$ cat config.mk
export PLATFORM = asap7
export DESIGN_NAME = nibble_alu
export DESIGN_NICKNAME = d
export VERILOG_FILES = /design/src/rtl/nibble_alu_pkg.sv /design/src/rtl/nibble_alu_slice.sv /design/src/rtl/nibble_alu.sv
export SDC_FILE = /design/constraint.sdc
export NUM_CORES = 1
export LEC_CHECK = 0
export ABC_AREA = 0
export BUFFER_PORTS_ARGS = -buffer_cell BUFx3_ASAP7_75t_R
export CAP_MARGIN = 20
export CORE_MARGIN = 2
export CORE_UTILIZATION = 48
export CORNER = TC
export DETAILED_ROUTE_END_ITERATION = 8
export GPL_ROUTABILITY_DRIVEN = 0
export PLACE_DENSITY = 0.69
export SYNTH_ARGS = -nofsm -noshare
export SYNTH_HDL_FRONTEND = slang
export SYNTH_SLANG_ARGS = --single-unit
$ cat constraint.sdc
# times in ps, capacitances in fF
create_clock -name clk -period 399 [get_ports clk]
set_clock_uncertainty 20 [all_clocks]
set_input_delay 19.95 -clock clk [delete_from_list [all_inputs] [get_ports clk]]
set_output_delay 19.95 -clock clk [all_outputs]
set_load 2 [all_outputs]
$ cat src/rtl/nibble_alu_pkg.sv
// Shared types for the nibble-serial ALU: op codes, FSM states, flag bit positions.
// Latency: n/a (package).
// Backpressure: n/a (package).
// The ADJ state exists only when NIBBLE_ALU_DAA_EN is defined.
package nibble_alu_pkg;

    typedef enum logic [3:0] {
        OP_ADD = 4'h0,
        OP_ADC = 4'h1,
        OP_SUB = 4'h2,
        OP_SBC = 4'h3,
        OP_AND = 4'h4,
        OP_XOR = 4'h5,
        OP_OR  = 4'h6,
        OP_CP  = 4'h7,
        OP_INC = 4'h8,
        OP_DEC = 4'h9,
        OP_DAA = 4'hA
    } op_e;

`ifdef NIBBLE_ALU_DAA_EN
    typedef enum logic [1:0] {
        S_IDLE = 2'd0,
        S_CALC = 2'd1,
        S_ADJ  = 2'd2,
        S_DONE = 2'd3
    } state_e;
`else
    typedef enum logic [1:0] {
        S_IDLE = 2'd0,
        S_CALC = 2'd1,
        S_DONE = 2'd3
    } state_e;
`endif

    // Bit positions inside the {Z,N,H,C} flag vector.
    localparam int FLAG_C = 0;
    localparam int FLAG_H = 1;
    localparam int FLAG_N = 2;
    localparam int FLAG_Z = 3;

    // Carry/borrow fed into nibble 0. INC/DEC reuse the chain with a forced
    // +/-1 so the same slice handles them.
    function automatic logic init_carry(input logic [3:0] op, input logic [3:0] flags);
        case (op)
            OP_ADC, OP_SBC: return flags[FLAG_C];
            OP_INC, OP_DEC: return 1'b1;
            default:        return 1'b0;
        endcase
    endfunction

endpackage

$ cat src/rtl/nibble_alu_slice.sv
// 4-bit add/subtract/logic slice, one nibble of the serial ALU datapath.
// Latency: combinational.
// Backpressure: none (pure function of inputs).
// Ports: op (op code), a4/b4 (operand nibbles), cin (carry or borrow in),
//        r4 (result nibble), cout (carry or borrow out; 0 for logic ops).
module nibble_alu_slice
    import nibble_alu_pkg::*;
(
    input  logic [3:0] op,
    input  logic [3:0] a4,
    input  logic [3:0] b4,
    input  logic       cin,
    output logic [3:0] r4,
    output logic       cout
);

    logic [4:0] sum;
    logic [4:0] diff;
    logic [4:0] inc;
    logic [4:0] dec;

    always_comb begin
        sum  = {1'b0, a4} + {1'b0, b4} + {4'b0000, cin};
        // Bit 4 of a 5-bit difference is the borrow out.
        diff = {1'b0, a4} - {1'b0, b4} - {4'b0000, cin};
        inc  = {1'b0, b4} + {4'b0000, cin};
        dec  = {1'b0, b4} - {4'b0000, cin};
        r4   = a4;
        cout = 1'b0;
        case (op)
            OP_ADD, OP_ADC:        {cout, r4} = sum;
            OP_SUB, OP_SBC, OP_CP: {cout, r4} = diff;
            OP_AND:                r4 = a4 & b4;
            OP_XOR:                r4 = a4 ^ b4;
            OP_OR:                 r4 = a4 | b4;
            OP_INC:                {cout, r4} = inc;
            OP_DEC:                {cout, r4} = dec;
            default:               ;
        endcase
    end

endmodule

$ cat src/rtl/nibble_alu.sv
// Nibble-serial ALU: one 4-bit slice per cycle, LSB first, flags in {Z,N,H,C} order.
// Latency: out_valid from edge T+NIBBLES+1 after accept at T (T+2 for DAA).
// Backpressure: result/flag_out held with out_valid until out_ready; in_ready low while busy.
// Ports: clk, reset (sync, active high); in_valid/in_ready request handshake with
//        op, a, b, flag_in; out_valid/out_ready result handshake with result, flag_out.
// Optional: define NIBBLE_ALU_DAA_EN to enable op A (DAA) via the ADJ state.
module nibble_alu
    import nibble_alu_pkg::*;
#(
    parameter int WIDTH = 8
) (
    input  logic             clk,
    input  logic             reset,
    input  logic             in_valid,
    output logic             in_ready,
    input  logic [3:0]       op,
    input  logic [WIDTH-1:0] a,
    input  logic [WIDTH-1:0] b,
    input  logic [3:0]       flag_in,
    output logic             out_valid,
    input  logic             out_ready,
    output logic [WIDTH-1:0] result,
    output logic [3:0]       flag_out
);

    localparam int NIBBLES = WIDTH / 4;
    localparam int CNT_W   = (NIBBLES > 1) ? $clog2(NIBBLES) : 1;
    // H is the carry out of the second-highest nibble; at WIDTH=4 it
    // collapses onto the single nibble, making H equal to C.
    localparam int H_IDX   = (NIBBLES > 1) ? NIBBLES - 2 : 0;
    localparam logic [CNT_W-1:0] CNT_LAST = CNT_W'(NIBBLES - 1);
    localparam logic [CNT_W-1:0] CNT_H    = CNT_W'(H_IDX);

    state_e           state;
    logic [3:0]       op_q;
    logic [WIDTH-1:0] a_q;
    logic [WIDTH-1:0] b_q;
    logic [3:0]       flag_q;
    logic [WIDTH-1:0] acc;
    logic [CNT_W-1:0] cnt;
    logic             c_q;
    logic             h_q;

    logic [3:0]       s_r4;
    logic             s_cout;
    logic [WIDTH-1:0] fin_result;
    logic [3:0]       fin_flags;
    logic             z_acc;

    assign in_ready = (state == S_IDLE);

    nibble_alu_slice u_slice (
        .op   (op_q),
        .a4   (4'(a_q >> {cnt, 2'b00})),
        .b4   (4'(b_q >> {cnt, 2'b00})),
        .cin  (c_q),
        .r4   (s_r4),
        .cout (s_cout)
    );

`ifdef NIBBLE_ALU_DAA_EN
    // Decimal adjust of the low byte; upper bits pass through untouched.
    logic [31:0]      a_ext;
    logic [7:0]       daa_lo;
    logic             daa_c;
    logic [WIDTH-1:0] daa_res;

    always_comb begin
        a_ext  = 32'(a_q);
        daa_lo = a_ext[7:0];
        daa_c  = flag_q[FLAG_C];
        if (!flag_q[FLAG_N]) begin
            if (flag_q[FLAG_C] || (a_ext[7:0] > 8'h99)) begin
                daa_lo = daa_lo + 8'h60;
                daa_c  = 1'b1;
            end
            if (flag_q[FLAG_H] || (a_ext[3:0] > 4'd9)) begin
                daa_lo = daa_lo + 8'h06;
            end
        end else begin
            if (flag_q[FLAG_C]) begin
                daa_lo = daa_lo - 8'h60;
            end
            if (flag_q[FLAG_H]) begin
                daa_lo = daa_lo - 8'h06;
            end
        end
        daa_res = WIDTH'({a_ext[31:8], daa_lo});
    end
`endif

    // Final result/flag selection from the completed accumulator.
    always_comb begin
        z_acc      = (acc == '0);
        fin_result = acc;
        fin_flags  = 4'b0000;
        case (op_q)
            OP_ADD, OP_ADC: begin
                fin_flags[FLAG_C] = c_q;
                fin_flags[FLAG_H] = h_q;
                fin_flags[FLAG_Z] = z_acc;
            end
            OP_SUB, OP_SBC, OP_CP: begin
                // CP keeps a as the result but reports flags of a-b.
                if (op_q == OP_CP) begin
                    fin_result = a_q;
                end
                fin_flags[FLAG_C] = c_q;
                fin_flags[FLAG_H] = h_q;
                fin_flags[FLAG_N] = 1'b1;
                fin_flags[FLAG_Z] = z_acc;
            end
            OP_AND: begin
                fin_flags[FLAG_H] = 1'b1;
                fin_flags[FLAG_Z] = z_acc;
            end
            OP_XOR, OP_OR: begin
                fin_flags[FLAG_Z] = z_acc;
            end
            OP_INC, OP_DEC: begin
                fin_flags[FLAG_C] = flag_q[FLAG_C];
                fin_flags[FLAG_H] = h_q;
                fin_flags[FLAG_N] = (op_q == OP_DEC);
                fin_flags[FLAG_Z] = z_acc;
            end
`ifdef NIBBLE_ALU_DAA_EN
            OP_DAA: begin
                fin_flags[FLAG_C] = c_q;
                fin_flags[FLAG_N] = flag_q[FLAG_N];
                fin_flags[FLAG_Z] = z_acc;
            end
`endif
            default: begin
                fin_result = a_q;
                fin_flags  = flag_q;
            end
        endcase
    end

    always_ff @(posedge clk) begin
        if (reset) begin
            state     <= S_IDLE;
            op_q      <= 4'h0;
            a_q       <= '0;
            b_q       <= '0;
            flag_q    <= 4'h0;
            acc       <= '0;
            cnt       <= '0;
            c_q       <= 1'b0;
            h_q       <= 1'b0;
            result    <= '0;
            flag_out  <= 4'h0;
            out_valid <= 1'b0;
        end else begin
            case (state)
                S_IDLE: begin
                    if (in_valid) begin
                        op_q   <= op;
                        a_q    <= a;
                        b_q    <= b;
                        flag_q <= flag_in;
                        acc    <= '0;
                        cnt    <= '0;
                        c_q    <= init_carry(op, flag_in);
                        h_q    <= 1'b0;
`ifdef NIBBLE_ALU_DAA_EN
                        state  <= (op == OP_DAA) ? S_ADJ : S_CALC;
`else
                        state  <= S_CALC;
`endif
                    end
                end
                S_CALC: begin
                    // acc was cleared on accept, so OR-ing in each nibble builds the word.
                    acc <= acc | (WIDTH'(s_r4) << {cnt, 2'b00});
                    c_q <= s_cout;
                    if (cnt == CNT_H) begin
                        h_q <= s_cout;
                    end
                    if (cnt == CNT_LAST) begin
                        state <= S_DONE;
                    end else begin
                        cnt <= cnt + 1'b1;
                    end
                end
`ifdef NIBBLE_ALU_DAA_EN
                S_ADJ: begin
                    acc   <= daa_res;
                    c_q   <= daa_c;
                    state <= S_DONE;
                end
`endif
                S_DONE: begin
                    // First DONE cycle registers the outputs; out_valid then
                    // holds them until the consumer takes the result.
                    if (!out_valid) begin
                        result    <= fin_result;
                        flag_out  <= fin_flags;
                        out_valid <= 1'b1;
                    end else if (out_ready) begin
                        out_valid <= 1'b0;
                        state     <= S_IDLE;
                    end
                end
                default: state <= S_IDLE;
            endcase
        end
    end

endmodule

==> impl_metrics.toml, run 1 <==
[run_status]
result_of_the_run = "finished with violations"
failed_checks = "negative setup slack"

[global_route]
grt_most_used_layer = "M2"
via_count_of_the_first_global_routing_pass = 3505
grt_first_pass_wirelength_um = 1690
grt.m3_usage = 0.148
global_routing_usage_on_m2 = 0.149
grt.overflow.total = 0
grt_util_m4 = 0.0258
gr-usage-all-layers = 0.0701
pin_count_of_the_biggest_net_entering_global_routing = 36

[critical_path]
crit_path_cell_trace = "BUFx6f, AND2x4, AO21x2, MAJx2, MAJx2, MAJx2, FAx1, AND2x2, AO221x1, AO221x1, OA21x2, AO32x1"
setup.reg_to_reg.worst_slack_ps = -30
worst-setup-path-type = "register to register"
length_in_cells_of_the_worst_reg_to_reg_path = 12
cpMostUsedCell = "MAJx2_ASAP7_75t_R"
timing.critical_path.to_type = "register"
r2r-end = "acc[3]"
crit_arrival_ps = 474
crit_path_max_incr_delay_ps = 76
crit_path_max_fanout = 4
worst-endpoint-required_ps = 444
startpoint_of_the_worst_slack_reg_to_reg_timing_path = "cnt"
worst_path_max_delay_cell = "DFFHQNx1_ASAP7_75t_R"
sort_of_element_at_the_start_of_the_critical_path = "register"

[floorplanning]
initial_core_util = 0.491
ios = 42
core_area_um2 = 90.3
die-height_um = 13.6
fp-row-count = 35
die_w_um = 13.6
total_die_area_um2 = 185

[logic_synthesis]
mappedNetlistArea_um2 = 44.3
gate_count_of_the_mapped_netlist = 352
synth.yosys.seq_area_share = 0.329
synth.distinct_cells = 37
asyncSetResetFlopFracSynth = 0
ys_warn_count = 1
synth_top_area_share = 0.329
mappedNetlistNets = 384
yosys.area.top_type = "DFFHQNx1_ASAP7_75t_R"
avgSynthCellArea_um2 = 0.126
netlist_top_cells_area = "DFFHQNx1_ASAP7_75t_R 33%, OA211x2_ASAP7_75t_R 10%, NAND2x1_ASAP7_75t_R 6.7%, AND2x2_ASAP7_75t_R 4.5%, XNOR2x2_ASAP7_75t_R 4.0%"
synth_ff_type = "DFFHQNx1_ASAP7_75t_R"
synth_seq_cells = 50

[placement]
io_buffer_count = 41
dp_hpwl_um = 767
placedCellCount = 473

[sta]
post-route-worst-setup-slack_ps = -30.3
max_clock_freq_mhz = 2330
period_needed_ps = 429
final-hold-violation-count = 0
timing.final.crit_share = 1.08
worst_slew_pin_slew_ps = 118
setup_viol = 5
timing_max_transition_violations_final = 0
tns_ps = -94.7
relSlewSlack = 0.631
worst_hold_slack_ps = 2.48
grt_setup_unrepaired = "true"

[min_path]
timing.hold.worst.class = "primary input to register"
hold_path.startpoint = "op[2]"
worst_hold_path.num_cells = 4
worst_hold_path.endpoint = "op_q[2]"

[job]
max_cap_viols = 0

[routing]
drc_errors = 0
number_of_nets_with_antenna_violations_after_routing = 0
dr.first_iter.drc_count = 101
vias_per_cell = 6.68
post_drt_wl_per_cell_um = 1.88
drt_first_pass_iters = 4
routed_wirelength_um = 1060
vias = 3768

[clock_network]
ctsLongestPathBuffers = 2
clock_tree.htree_level_count = 2
clk_pin_slew_ps = 52
ctsRootBufferMaster = "BUFx2_ASAP7_75t_R"
cts.sinks = 50
cts_tree = "done"
insertion_delay_ps = 62
cts_buffers = 5

[layout]
multi_input_logic_area_um2 = 26.1
fill_cells = 474
layout.area.seq_um2 = 14.6
post_layout_nonfiller_instances = 564
n_antenna_cell = 0
fin_nets = 525
drive_gt1_frac = 0.561
final_core_utilization = 0.648
synth_to_final_area_change_pct = 32.0

[pwr]
power.leakage_nw = 54.0
power_per_cell_area_nw_per_um2 = 7110
peakVddDrop_mv = 2.33
==> kinds of logic (layout without fill, tap and decap cells) <==
family | count (synthesis) | after routing | share of synthesized area
adder cells (fa/ha/maj) | 8 | 8 | 0.0303
AO/OA/AOI/OAI | 109 | 109 | 0.296
buffers and inverters | 66 | 208 | 0.0858
XOR/XNOR | 11 | 11 | 0.0398
AND/OR/NAND/NOR | 108 | 108 | 0.219
flip-flops | 50 | 50 | 0.329
==> flip-flops by register name (all words and copies together) (netlist names) <==
register,count
state,2
cnt,1
result,8
b_q,8
c_q,1
a_q,8
op_q,4
flag_out,4
h_q,1
acc,8
flag_q,4
out_valid,1
==> how the worst max path moves through the flow <==
stage	from	to	slack [ps]	cells past startpoint
2_1_floorplan	cnt	acc[3]	-42	12
3_3_place_gp	cnt	acc[3]	-28	12
3_5_place_dp	cnt	acc[3]	-35	12
4_1_cts	cnt	acc[3]	-31	12
5_1_grt	cnt	acc[3]	-42	12
6_report	cnt	acc[3]	-30	12
==> cells in the final DEF (no fill, tap or decap), types with 11 or more instances in the layout <==
| master | Yosys | layout |
|---|---|---|
| DFFHQNx1_ASAP7_75t_R | 50 | 50 |
| OA21x2_ASAP7_75t_R | 13 | 13 |
| INVx1_ASAP7_75t_R | 40 | 39 |
| AND2x2_ASAP7_75t_R | 23 | 21 |
| OA211x2_ASAP7_75t_R | 39 | 39 |
| NAND2x1_ASAP7_75t_R | 34 | 34 |
| OR2x2_ASAP7_75t_R | 13 | 13 |
| NOR2x1_ASAP7_75t_R | 13 | 13 |
| BUFx2_ASAP7_75t_R | 17 | 79 |
| AND3x1_ASAP7_75t_R | 11 | 11 |
| AO21x1_ASAP7_75t_R | 16 | 15 |
| BUFx3_ASAP7_75t_R | 5 | 79 |
| AO32x1_ASAP7_75t_R | 11 | 11 |
| XNOR2x2_ASAP7_75t_R | 11 | 11 |
==> through the flow <==
stage / total power, mW / setup WS, ps / instance area [um2]
2_1_floorplan: 0.295 / -41.6 / 44.5
3_3_place_gp: 0.325 / -28.3 / 51.3
3_5_place_dp: 0.326 / -35.1 / 51.3
4_1_cts: 0.409 / -31.1 / 57.6
5_1_grt: 0.428 / -41.5 / 58.5
6_report: 0.416 / -30.3 / 58.5
==> final cells by class <==
type,count,area share
multi-input cells,236,0.446
flip-flops and latches,50,0.249
repair buffers,158,0.223
well taps,70,0.0349
inverters,42,0.0326
clock buffers,6,0.00822
clock inverters,2,0.00673
==> synth_stat cells, types with 11 or more instances <==
master / instances
AND2x2_ASAP7_75t_R: 23
AND3x1_ASAP7_75t_R: 11
AO21x1_ASAP7_75t_R: 16
AO32x1_ASAP7_75t_R: 11
BUFx2_ASAP7_75t_R: 17
DFFHQNx1_ASAP7_75t_R: 50
INVx1_ASAP7_75t_R: 40
NAND2x1_ASAP7_75t_R: 34
NOR2x1_ASAP7_75t_R: 13
OA211x2_ASAP7_75t_R: 39
OA21x2_ASAP7_75t_R: 13
OR2x2_ASAP7_75t_R: 13
XNOR2x2_ASAP7_75t_R: 11
==> where the power goes <==
group | total [mW] | internal [mW] | switching (mW)
logic | 0.169 | 0.0965 | 0.0727
registers | 0.173 | 0.162 | 0.0107
clock network | 0.0742 | 0.0206 | 0.0536
==> repair_timing <==
| action | 4_1_cts | 5_1_grt |
|---|---|---|
| endpoints found under the hold margin | 39 | 1 |
| setup buffers | 1 | 8 |
| hold buffers | 73 | 1 |
| gates resized for setup | 1 | 3 |
| pin swaps | 6 | 8 |
| setup endpoints to repair | 4 | 6 |
==> metal layers <==
| layer | vias up | wire length, um |
|---|---|---|
| M7 | - | 0 |
| M5 | 0 | 39 |
| M6 | 0 | 0 |
| M4 | 40 | 97 |
| M2 | 2021 | 390 |
| M3 | 205 | 535 |
| M1 | 1502 | - |
==> worst max-delay path, delay by kind of cell (launching register included) <==
family,cells,cell delay (ps)
AO/OA/AOI/OAI,5,141
adder cells (fa/ha/maj),4,125
buffers and inverters,1,27
flip-flops,1,76
AND/OR/NAND/NOR,2,44
No activity file was read; power rests on OpenSTA's default activity.
==> inputs of run 2 (changes only) <==
--- a/config.mk
+++ b/config.mk
@@ -8,6 +8,7 @@
 export ABC_AREA = 0
 export BUFFER_PORTS_ARGS = -buffer_cell BUFx3_ASAP7_75t_R
 export CAP_MARGIN = 20
+export CORE_ASPECT_RATIO = 1.75
 export CORE_MARGIN = 2
 export CORE_UTILIZATION = 48
 export CORNER = TC
==> run 2 against run 1 <==
- via count fell by 7.4%
- sequential cell count stayed put
- largest cell class unchanged
- maximum frequency up 0.48%
- clock power rose by 3%
- register-to-register slack better by 2 ps
- sequential share of layout area up 0.72 points
- the run still ends with negative setup slack unresolved
- count of clock-buffer cells in the layout unchanged
- first-iteration DRC count is 30% lower
- routed wire length down 2.1%
- highest routed layer unchanged
==> impl_metrics.toml, run 2 (synthesis results as in run 1) <==
[run_status]
result_of_the_run = "finished with violations"
failed_checks = "negative setup slack"

[global_route]
grt_first_pass_wirelength_um = 1630
gr-usage-all-layers = 0.0674
grt.overflow.total = 0
via_count_of_the_first_global_routing_pass = 3394
pin_count_of_the_biggest_net_entering_global_routing = 36

[critical_path]
crit_path_max_fanout = 4
critPathLaunch = "cnt"
crit_arrival_ps = 464
setup.reg_to_reg.worst_slack_ps = -28
sort_of_element_at_the_start_of_the_critical_path = "register"
worst-endpoint-required_ps = 436
r2r-end = "acc[3]"
length_in_cells_of_the_worst_reg_to_reg_path = 12
worst-setup-path-type = "register to register"
timing.critical_path.to_type = "register"
startpoint_of_the_worst_slack_reg_to_reg_timing_path = "cnt"

[placement]
io_buffer_count = 41
dp_hpwl_um = 817
placedCellCount = 492

[min_path]
hold_path.startpoint = "op[3]"
worst_hold_path.num_cells = 5
worst_hold_path.endpoint = "c_q"
timing.hold.worst.class = "primary input to register"

[floorplanning]
fp-row-count = 46
die_w_um = 11.3
ios = 42
total_die_area_um2 = 188
core_area_um2 = 89.2
initial_core_util = 0.497
die-height_um = 16.7

[layout]
fin_nets = 499
most_common_cell_after_layout_fill_and_taps_aside = "BUFx3_ASAP7_75t_R"
fill_cells = 491
synth_to_final_area_change_pct = 28.3
layout_common_cells = "72 x BUFx3_ASAP7_75t_R, 56 x BUFx2_ASAP7_75t_R, 50 x DFFHQNx1_ASAP7_75t_R"
multi_input_logic_area_um2 = 26.0
drive_gt1_frac = 0.537
n_antenna_cell = 0
layout.area.seq_um2 = 14.6
post_layout_nonfiller_instances = 559

[sta]
timing.final.crit_share = 1.07
final-hold-violation-count = 0
timing_max_transition_violations_final = 0
post-route-worst-setup-slack_ps = -28.2
setup_viol = 3
tns_ps = -55.7
grt_setup_unrepaired = "true"
relSlewSlack = 0.656
period_needed_ps = 427
worst_slew_pin_slew_ps = 110
max_clock_freq_mhz = 2340

[pwr]
share_comb_of_total_power = 0.391
pwr-share-seq = 0.423
net_switching_share_of_the_total_power = 0.314
peakVddDrop_mv = 1.92
power_per_cell_area_nw_per_um2 = 7190
clkPwrFrac = 0.186
power.total_uw = 409
power.leakage_nw = 51.1
internal_power_consumption_uw = 280
power.switching_uw = 128

[routing]
vias = 3491
drc_errors = 0
drt_first_pass_iters = 3
number_of_nets_with_antenna_violations_after_routing = 0
dr.first_iter.drc_count = 71
routed_wirelength_um = 1040
vias_per_cell = 6.25
post_drt_wl_per_cell_um = 1.86

[clock_network]
ctsLongestPathBuffers = 2
clock_tree.htree_level_count = 2
cts.sinks = 50
insertion_delay_ps = 59
ctsRootBufferMaster = "BUFx4_ASAP7_75t_R"
cts_buffers = 5
cts_tree = "done"
clk_pin_slew_ps = 28

[job]
max_cap_viols = 0
run 2: changes by cell type in the layout (fill, tap and decap cells not counted), sizes merged:
| cell | change |
|---|---|
| CKINVDC | -1 |
| BUF | -26 |
run 2: through the flow:
step | cell area [um2] | worst slack [ps] | utilization | hold slack, ps
floorplan | 44.5 | -41.6 | - | -4.36
global placement | 51.5 | -26.7 | 0.578 | 31.2
detailed placement | 51.5 | -31.8 | 0.578 | 31.4
CTS | 56.5 | -27.4 | 0.634 | 0.943
global route | 56.9 | -37.3 | 0.638 | 0.353
finish | 56.9 | -28.2 | 0.638 | 1.15
run 2: how the worst max path moves through the flow:
| stage | endpoint | slack [ps] | cells after the start |
|---|---|---|---|
| CTS | acc[3] | -27 | 12 |
| floorplan | acc[3] | -42 | 12 |
| finish | acc[3] | -28 | 12 |
| global placement | acc[3] | -27 | 12 |
| detailed placement | acc[3] | -32 | 12 |
| global route | acc[3] | -37 | 12 |
run 2: layer usage:
metal,up-vias,wire length [um],part of all wire,global-route usage
M1,1448,-,-,-
M2,1869,326,0.31,0.117
M3,138,596,0.57,0.159
M4,36,56,0.054,0.0145
M5,0,62,0.060,0.0311
M6,0,0,0,0
M7,-,0,0,0
run 2: critical path, stage by stage, from the launching register on:
cell and delay (ps):
DFFHQNx1_ASAP7_75t_R 64, BUFx3_ASAP7_75t_R 28, AND2x4_ASAP7_75t_R 19, AO21x2_ASAP7_75t_R 27
MAJx2_ASAP7_75t_R 30, MAJx2_ASAP7_75t_R 28, MAJx2_ASAP7_75t_R 29, FAx1_ASAP7_75t_R 39
AND2x2_ASAP7_75t_R 26, AO221x1_ASAP7_75t_R 27, AO221x1_ASAP7_75t_R 34, OA21x2_ASAP7_75t_R 25
AO32x1_ASAP7_75t_R 29
run 2: power by group through the flow:
stage / clock, mW / combinational (mW) / sequential (mW)
floorplan: 0 / 0.118 / 0.177
global placement: 0 / 0.144 / 0.179
detailed placement: 0 / 0.145 / 0.179
CTS: 0.0764 / 0.158 / 0.173
global route: 0.0808 / 0.166 / 0.174
finish: 0.0762 / 0.160 / 0.173
run 2: what timing repair did:
| action | 4_1_cts | 5_1_grt |
|---|---|---|
| resized for setup | 5 | 4 |
| pin swaps | 10 | 10 |
| hold buffers | 51 | 5 |
| setup buffers | 5 | 1 |
| hold endpoints to repair | 39 | 5 |
| setup endpoints to repair | 4 | 6 |
run 2: area by class of cell:
cell class | instances | area share
inverters | 42 | 0.0336
flip-flops and latches | 50 | 0.256
multi-input cells | 236 | 0.458
clock inverters | 1 | 0.00128
clock buffers | 6 | 0.0110
repair buffers | 132 | 0.193
well taps | 92 | 0.0472
==> inputs of run 3 (changes only) <==
--- a/config.mk
+++ b/config.mk
@@ -10,11 +10,11 @@
 export CAP_MARGIN = 20
 export CORE_ASPECT_RATIO = 1.75
 export CORE_MARGIN = 2
-export CORE_UTILIZATION = 48
+export CORE_UTILIZATION = 53
 export CORNER = TC
 export DETAILED_ROUTE_END_ITERATION = 8
 export GPL_ROUTABILITY_DRIVEN = 0
-export PLACE_DENSITY = 0.69
+export PLACE_DENSITY = 0.75
 export SYNTH_ARGS = -nofsm -noshare
 export SYNTH_HDL_FRONTEND = slang
 export SYNTH_SLANG_ARGS = --single-unit
==> run 3 against run 2 <==
- worst setup slack improved by 3.1 ps
- the run still ends with negative setup slack unresolved
- non-clock buffer count increased by 12
- global-route usage increased by 0.78 points
==> impl_metrics.toml, run 3 (synthesis results as in run 1) <==
[clock_network]
clk_pin_slew_ps = 30
ctsRootBufferMaster = "BUFx4_ASAP7_75t_R"
clock_tree.htree_level_count = 2
insertion_delay_ps = 61
cts.sinks = 50
cts_buffers = 5
ctsLongestPathBuffers = 2
cts_tree = "done"

[routing]
vias_per_cell = 6.51
routed_wirelength_um = 1120
post_drt_wl_per_cell_um = 1.96
drt_first_pass_iters = 4
dr.first_iter.drc_count = 96
vias = 3697
drc_errors = 0
number_of_nets_with_antenna_violations_after_routing = 0

[floorplanning]
initial_core_util = 0.544
core_area_um2 = 81.5
ios = 42
die_w_um = 10.9
fp-row-count = 44
total_die_area_um2 = 176
die-height_um = 16.1

[placement]
pre_cts_ws_ps = -31.1
placedCellCount = 495
dp_hpwl_um = 849
io_buffer_count = 41
detailed_place.area_um2 = 52.1

[sta]
timing_max_transition_violations_final = 0
max_clock_freq_mhz = 2360
post-route-worst-setup-slack_ps = -25.1
final-hold-violation-count = 0
grt_setup_unrepaired = "true"
timing.final.crit_share = 1.06
worst_slew_pin_slew_ps = 113
relSlewSlack = 0.648
period_needed_ps = 424
worst_hold_slack_ps = 1.38
setup_viol = 4

[critical_path]
crit_arrival_ps = 462
cpMostUsedCell = "MAJx2_ASAP7_75t_R"
worst_path_max_delay_cell = "DFFHQNx1_ASAP7_75t_R"
r2r-end = "acc[3]"
setup.reg_to_reg.worst_slack_ps = -25
crit_path_max_incr_delay_ps = 74
path_delay_family = "compound AO/OA/AOI/OAI gates"
crit_path_max_fanout = 5
crit_path_cell_trace = "AND2x2, AO21x2, MAJx2, MAJx2, MAJx2, FAx1, AND2x2, AO221x1, AO221x1, OA21x2, AO32x1"
worst-setup-path-type = "register to register"
sort_of_element_at_the_start_of_the_critical_path = "register"
startpoint_of_the_worst_slack_reg_to_reg_timing_path = "cnt"
length_in_cells_of_the_worst_reg_to_reg_path = 11
crit_buf_inv = 0
timing.critical_path.to_type = "register"
worst-endpoint-required_ps = 436

[min_path]
worst_hold_path.endpoint = "b_q[1]"
timing.hold.worst.class = "primary input to register"
hold_path.startpoint = "b[1]"
worst_hold_path.num_cells = 4

[layout]
multi_input_logic_area_um2 = 26.1
most_common_cell_after_layout_fill_and_taps_aside = "BUFx3_ASAP7_75t_R"
fill_cells = 421
post_layout_nonfiller_instances = 568
n_antenna_cell = 0
fin_nets = 511
layout.area.seq_um2 = 14.6
post-route-cell-area_um2 = 58.1
drive_gt1_frac = 0.550
synth_to_final_area_change_pct = 31.0
layout_common_cells = "79 x BUFx3_ASAP7_75t_R, 62 x BUFx2_ASAP7_75t_R, 50 x DFFHQNx1_ASAP7_75t_R"

[pwr]
power_per_cell_area_nw_per_um2 = 7260
peakVddDrop_mv = 2.11
clkPwrFrac = 0.196
power.leakage_nw = 52.6
internal_power_consumption_uw = 286
net_switching_share_of_the_total_power = 0.322
share_comb_of_total_power = 0.393
pwr-share-seq = 0.411
power.switching_uw = 136

[global_route]
gr-usage-all-layers = 0.0751
via_count_of_the_first_global_routing_pass = 3547
grt_first_pass_wirelength_um = 1740
grt.overflow.total = 0
pin_count_of_the_biggest_net_entering_global_routing = 41

[run_status]
result_of_the_run = "finished with violations"
failed_checks = "negative setup slack"

[job]
max_cap_viols = 0
run 3: cell types whose count changed in the layout (fill, tap and decap cells not counted), sizes merged:
cell / delta
BUF: +12
CKINVDC: +1
run 3: per-layer routing:
| layer | part of all wire | global-route usage | wire length [um] |
|---|---|---|---|
| M4 | 0.064 | 0.0164 | 71 |
| M6 | 0 | 0 | 0 |
| M5 | 0.042 | 0.0259 | 47 |
| M7 | 0 | 0 | 0 |
| M3 | 0.59 | 0.187 | 659 |
| M2 | 0.30 | 0.127 | 337 |
run 3: what timing repair did:
| item | 4_1_cts | 5_1_grt |
|---|---|---|
| endpoints found under the setup margin | 4 | 8 |
| pin swaps | 10 | 9 |
| hold buffers | 55 | 7 |
| endpoints found under the hold margin | 44 | 7 |
| resized for setup | 2 | 5 |
| setup buffers | 2 | 1 |
run 3: final cells by class:
| class | count | area share |
|---|---|---|
| flip-flops and latches | 50 | 0.251 |
| repair buffers | 144 | 0.205 |
| clock inverters | 2 | 0.00678 |
| well taps | 88 | 0.0442 |
| inverters | 42 | 0.0326 |
| clock buffers | 6 | 0.0108 |
| multi-input cells | 236 | 0.449 |
run 3: worst min-delay path: stages:
cell and delay, ps:
BUFx2_ASAP7_75t_R 15, BUFx3_ASAP7_75t_R 16, BUFx2_ASAP7_75t_R 17, OA211x2_ASAP7_75t_R 30
run 3: stage by stage:
stage	util	TNS [ps]	power (mW)
after CTS	0.703	-51.0	0.416
final	0.713	-55.0	0.422
after global routing	0.713	-91.4	0.432
after floorplan	-	-85.0	0.295
after global placement	0.639	-46.8	0.328
after detailed placement	0.639	-77.2	0.330
run 3: worst max path at each step:
| stage | start | cells after the start | slack (ps) | to |
|---|---|---|---|---|
| floorplan | cnt | 12 | -42 | acc[3] |
| global placement | cnt | 11 | -20 | acc[3] |
| detailed placement | cnt | 11 | -31 | acc[3] |
| CTS | cnt | 11 | -24 | acc[3] |
| global route | cnt | 11 | -32 | acc[3] |
| finish | cnt | 11 | -25 | acc[3] |
run 3: power by group through the flow:
stage | logic [mW] | clock network, mW | registers (mW)
CTS | 0.161 | 0.0819 | 0.173
detailed placement | 0.150 | 0 | 0.180
floorplan | 0.118 | 0 | 0.177
global route | 0.172 | 0.0864 | 0.174
global placement | 0.148 | 0 | 0.180
finish | 0.166 | 0.0826 | 0.173
